--- src/rtl/bcd_countdown.sv ---
// Loadable multi-digit BCD countdown timer with start/stop control and a one-cycle expiry pulse.
// Optional BCD_COUNTDOWN_AUTO_RELOAD_EN: on expiry, reload from the last loaded value and keep running.
module bcd_countdown #(
    parameter int DIGITS = 4
) (
    input  logic                  clk,
    input  logic                  clear_,
    input  logic                  load,
    input  logic [4*DIGITS-1:0]   data,
    input  logic                  start,
    input  logic                  stop,
    input  logic                  tick,
    output logic [4*DIGITS-1:0]   count,
    output logic                  running,
    output logic                  zero,
    output logic                  done
);
    localparam int W = 4*DIGITS;

    typedef enum logic [1:0] {IDLE, RUN, PAUSED, EXPIRED} state_t;

    state_t         state_q;
    logic [W-1:0]   count_q;
    logic           running_q;
    logic           done_q;
    logic [W-1:0]   data_sat;
    logic [W-1:0]   count_dec;
    logic [W-1:0]   reload_val;
    logic           borrow;
    logic           at_one;
    logic           nonzero;

    // Out-of-range preset digits clamp to 9 so the counter never holds a non-BCD digit.
    always_comb begin
        data_sat = data;
        for (int i = 0; i < DIGITS; i++)
            if (data[4*i +: 4] > 4'd9) data_sat[4*i +: 4] = 4'd9;
    end

    always_comb begin
        borrow    = 1'b1;
        count_dec = count_q;
        for (int i = 0; i < DIGITS; i++) begin
            if (borrow) begin
                if (count_q[4*i +: 4] == 4'd0) begin
                    count_dec[4*i +: 4] = 4'd9;
                end else begin
                    count_dec[4*i +: 4] = count_q[4*i +: 4] - 4'd1;
                    borrow = 1'b0;
                end
            end
        end
    end

    assign at_one  = (count_q == W'(1));
    assign nonzero = |count_q;

`ifdef BCD_COUNTDOWN_AUTO_RELOAD_EN
    logic [W-1:0] reload_q;

    always_ff @(posedge clk or negedge clear_) begin
        if (!clear_)   reload_q <= '0;
        else if (load) reload_q <= data_sat;
    end

    assign reload_val = reload_q;
`else
    assign reload_val = '0;
`endif

    // Priority load > stop > start > tick; an input that does not apply in the current state does not block lower ones.
    always_ff @(posedge clk or negedge clear_) begin
        if (!clear_) begin
            state_q   <= IDLE;
            count_q   <= '0;
            running_q <= 1'b0;
            done_q    <= 1'b0;
        end else begin
            done_q <= 1'b0;
            if (load) begin
                count_q   <= data_sat;
                state_q   <= IDLE;
                running_q <= 1'b0;
            end else if (stop && state_q == RUN) begin
                state_q   <= PAUSED;
                running_q <= 1'b0;
            end else if (start && (state_q == IDLE || state_q == PAUSED) && nonzero) begin
                state_q   <= RUN;
                running_q <= 1'b1;
            end else if (tick && state_q == RUN) begin
                done_q <= at_one;
                if (!at_one) begin
                    count_q <= count_dec;
                end else if (reload_val != '0) begin
                    count_q <= reload_val;
                end else begin
                    count_q   <= '0;
                    state_q   <= EXPIRED;
                    running_q <= 1'b0;
                end
            end
        end
    end

    assign count   = count_q;
    assign running = running_q;
    assign done    = done_q;
    assign zero    = ~nonzero;

endmodule
--- config.mk ---
export PLATFORM = asap7
export DESIGN_NAME = bcd_countdown
export DESIGN_NICKNAME = d
export VERILOG_FILES = /design/src/rtl/bcd_countdown.sv
export SDC_FILE = /design/constraint.sdc
export NUM_CORES = 1
export LEC_CHECK = 0
export BUFFER_PORTS_ARGS = -buffer_cell BUFx4_ASAP7_75t_R
export CAP_MARGIN = 20
export CORE_MARGIN = 1.5
export CORE_UTILIZATION = 55
export CORNER = BC
export CTS_CLUSTER_DIAMETER = 20
export DETAILED_ROUTE_END_ITERATION = 8
export HOLD_SLACK_MARGIN = 5.0
export PLACE_DENSITY = 0.81
export SETUP_SLACK_MARGIN = 2.0
export SLEW_MARGIN = 5
export SYNTH_ARGS = -nofsm -noshare
export SYNTH_HDL_FRONTEND = slang
export SYNTH_SLANG_ARGS = --single-unit
--- constraint.sdc ---
# times in ps, capacitances in fF
create_clock -name clk -period 255 [get_ports clk]
set_clock_uncertainty 10 [all_clocks]
set_input_delay 63.75 -clock clk [delete_from_list [all_inputs] [get_ports clk]]
set_output_delay 63.75 -clock clk [all_outputs]
set_load 2 [all_outputs]
Yosys cells after proc, flatten, opt, wreduce, memory -nomap -nowiden
Index checks and enable logic that the tools add are counted.
Widths: inputs -> output; s select.
{ "word_totals": {"ff_bits": 20, "latch_bits": 0, "ramBits": 0, "mem_bits_ro": 0, "inputBits": 22, "output_inout_bits": 19, "wordCells": 78, "n_memories": 0} }
{ "classes": {"add_sub_neg": 4, "mul": 0, "n_div": 0, "magnitude_cmp": 4, "n_eq_ne": 5, "n_shift": 0, "n_mux": 35, "bitwise_logic": 1, "reduce_logical": 22} }
{ "op_table": {"columns": ["op", "count"], "rows": [
  ["$mux 16", 5],
  ["$mux 4", 11],
  ["$eq 16x1->1 const B", 1],
  ["$gt 4x4->1 const B", 4],
  ["$logic_not 4->1", 4],
  ["$reduce_or 16->1", 1],
  ["$sub 4x1->4 const B", 4],
  ["$mux 1", 14],
  ["$reduce_and 4->1", 3],
  ["$mux 2", 5],
  ["$reduce_bool 3->1", 3],
  ["$reduce_bool 4->1", 2],
  ["$logic_and 1x1->1", 4],
  ["$ne 2x2->1 const B", 2],
  ["$reduce_and 3->1", 1],
  ["$eq 2x1->1 const B", 1],
  ["$eq 2x2->1 const B", 1],
  ["$logic_not 2->1", 1],
  ["$reduce_and 2->1", 1],
  ["$reduce_bool 2->1", 1],
  ["$logic_or 1x1->1", 1],
  ["$not 1->1", 1]
]} }

Longest topological paths before layout
{ "logic_depth": {"depth_word": 10, "ltp_mapped": 7, "depth_no_buf": 5} }

Worst setup path after synthesis
Ideal clock, no wire load.
{ "synth_timing": {"path_type": "input-to-reg", "start": "in stop", "end": "reg count_q[15], in the netlist count[15]", "setup_time_ps": 14.8, "arrival_time_ps": 190.8, "required_time_ps": 230.2, "path_slack_ps": 39.5, "path_stages": 6, "n_path_buf": 1, "cell_sequence": "INVx1 AND4x1 AND4x1 BUFx2 AND3x1 OA31x2"} }
{ "synth_via": {"elab_chain_len": 3} }
{ "synth_rtl": {"columns": ["item", "line_no", "text"], "rows": [
  ["start: declaration", "11", "input logic stop,"],
  ["$logic_and 1x1->1", "84", "end else if (stop && state_q == RUN) begin"],
  ["$ne 2x2->1 (no source line)", null, null],
  ["$reduce_and 4->1 (no source line)", null, null],
  ["end signal: assignment", "81", "count_q <= data_sat;"],
  ["end signal: assignment", "93", "count_q <= count_dec;"],
  ["end signal: assignment", "95", "count_q <= reload_val;"],
  ["end: declaration", "23", "logic [W-1:0] count_q;"]
]} }
Every way passes these cells.
A chain may end at the register's enable or synchronous reset.

Worst setup path in the final report
{ "layout_timing": {"start": "reg count_q[6], in the netlist count[6]", "end": "out zero"} }
{ "layout_via": {"elab_chain_len": 2} }
{ "layout_rtl": {"columns": ["item", "line_no", "text"], "rows": [
  ["$reduce_or 16->1", "56", "assign nonzero = |count_q;"],
  ["$not 1->1", "108", "assign zero = ~nonzero;"],
  ["end: declaration", "15", "output logic zero,"]
]} }
Every way passes these cells.

==> metrics.md <==
| Metric | Value |
|---|---|
| Die X | `9.40 microns` |
| Register area share after synthesis | `0.337` |
| Startpoint types | `register` |
| Max Clk Rate | `between 4000 and 5000 MHz` |
| Core Rows | `23` |
| Worst r2r dst | `count[15]` |
| # diodes | `0` |
| Wire per inst | `1.73 microns` |
| Clock latency on the worst-skew pair | `34 ps` |
| M4 WL | `around 50 microns` |
| Global Route Usage Sum | `0.0708` |
| 1st-pass router iterations | `4` |
| Clock Root Buffer | `BUFx2` |
| FF+latch count, synth | `20` |
| Worst-margin pin slew | `56.6 ps` |
| Max-cap viol count | `0` |
| R2R setup slack | `41 ps` |
| PortBufs | `40` |
| Power Density | `13000 nW/um^2` |
| Status | `finished, final reports clean` |
| Final setup fails | `0` |
| TritonCTS Buffers | `3` |
| Initial DRC Count | `32` |
| Syn Area/Cell | `~0.13 sq um` |
| CTS tree | `done` |
| Initial core utilization | `0.569` |
| Slew HR | `0.823` |
| Final-report max-slew violation count | `0` |
| Die area | `88.3 sq um` |
| Worst path required time | `181 ps` |
| Critical path class | `register to primary output` |
| Routed wl M3 | `about 250 microns` |
| Crit path DAT | `174 ps` |
| Unrepaired setup endpoints after global routing | `no` |
| CTS Hold Buffers Added | `0` |
| Grt total ovfl | `0` |
| Top-Level Pins | `41` |
| Vias in the first global route | `approximately 1.8k` |
| Hold slack | `21.9 ps` |
| Area leader, netlist | `DFFASRHQNx1` |
| Setup TNS | `0 ps` |
| Core area | `between 30 and 40 sq um` |
| CTS resizes | `0` |
| Clock-pin slew on the worst setup and hold paths | `24 ps` |
| Synth unique cells | `36` |
| Global placer's final weighted congestion | `0.521` |
| Total number of vias | `1878` |
| Leakage | `0.0154 uW` |
| Worst-case vdd ir drop | `0.00403 V` |
| Final Non-Filler Cells | `between 200 and 300` |
| Synth cell count leaders | `29 x INVx1, 20 x DFFASRHQNx1, 14 x AO21x1, 13 x OA21x2, 12 x AND3x1` |
| Async S/R FF share, synth | `1.00` |
| Final hold viol count | `0` |
| Cells on worst reg2reg path | `6` |
| M2 WL | `approximately 170 microns` |
| Area Overhead vs Synth | `27.2%` |
| Critical path peak fanout | `5` |
| Worst min-delay path category | `input pin to async pin` |
| Cell with the most instances after synthesis | `INVx1` |
| Placed Cells | `approximately 280` |
| Drt via density | `6.64` |
| Share of layout cells above drive strength 1 | `0.409` |
| Area share of the largest cell type after synthesis | `0.337` |
| Mapped Area | `22.5 sq um` |
| Largest net degree at the start of global routing | `27` |
| Post-route DRC violation count | `0` |
| Prevailing post-synth register cell | `DFFASRHQNx1` |
| Cells after synthesis | `177` |
| Final min period | `248 ps` |
| Reg2reg start | `count[1]` |
| Die Span Y | `9.40 microns` |
| Clock buffer depth | `2` |
| NumNets Final | `261` |
| Routed Antenna Nets | `0` |
| H-tree levels | `1` |
| Yosys warnings | `1` |
| CP Capture Type | `primary output` |
| Top area cells in the synthesized netlist | `DFFASRHQNx1 34%, OA21x2 5.9%, INVx1 5.6%` |
| First-pass GRT wire length | `between 800 and 900 microns` |
| Total chip power | `372 uW` |
| Clock sink count | `20` |
| Post-Route WL | `490 microns` |
| Tcrit/Tclk final | `0.971` |
| Dpl hpwl | `400 microns` |
[power breakdown]
| part | switching, uW | internal [uW] | leakage [uW] |
|---|---|---|---|
| Clock | 34.4 | 16.2 | 0.000130 |
| Combinational | 88.4 | 104 | 0.0130 |
| Sequential | 16.6 | 112 | 0.00227 |
| Total | 139 | 233 | 0.0154 |
[placed cells by master (no fill, tap or decap), drive strengths merged, types with 3 or more instances in the layout]
cell type	count
OA21	13
AND3	13
OR3	10
INV	29
AND5	4
XNOR2	3
OR2	3
TIEHI	20
AO21	17
AND4	9
OAI21	7
AOI21	8
OA211	3
AND2	8
BUF	54
NAND2	6
DFFASRHQN	20
[per-stage QoR]
stage | setup slack (ps) | util | area (sq um)
floorplan | 39.5 | - | 23.4
global placement | 34.3 | 0.712 | 28.2
detailed placement | 31.5 | 0.712 | 28.2
CTS | 4.49 | 0.720 | 28.5
global route | 1.85 | 0.724 | 28.7
finish | 7.41 | 0.724 | 28.7
[cell families (layout without fill, tap and decap cells)]
logic type	Yosys count	after routing	share of synthesized area
buffers and inverters	42	83	0.114
other	1	20	0.00194
flip-flops	20	20	0.337
AND/OR/NAND/NOR	55	55	0.248
AO/OA/AOI/OAI	55	55	0.271
XOR/XNOR	4	4	0.0285
[routing by layer]
metal | GRT usage | share of wire
M2 | 0.148 | 0.35
M5 | 0.0225 | 0.041
M3 | 0.153 | 0.50
M6 | 0 | 0
M7 | 0 | 0
M4 | 0.0171 | 0.10
[how the worst max path moves through the flow]
stage	from	to	slack, ps
2_1_floorplan	stop	count[15]	39
4_1_cts	count[1]	zero	4
6_report	count[6]	zero	7
3_3_place_gp	stop	count[15]	34
5_1_grt	count[6]	zero	2
3_5_place_dp	stop	count[7]	31
[flip-flops by register name (all words and copies together) (netlist names)]
register / flops
count: 16
done: 1
state_q: 2
running: 1
[area by class of cell]
cell class	count	area (sq um)
tap	46	1.34
inverter	29	1.27
multi-input combinational	114	12.3
tie	20	0.875
sequential	20	7.58
fill	206	10.9
timing repair buffer	51	5.04
clock buffer	3	0.219
[worst max-delay path, stage by stage, from the launching register on]
cell,delay (ps)
DFFASRHQNx1,54
AND4x2,37
AND4x2,29
BUFx4,19
[repair_timing]
item	4_1_cts	5_1_grt
setup endpoints to repair	1	1
pin swaps	0	0
setup buffers	1	2
Note: power is estimated with default switching activity, not from simulation.
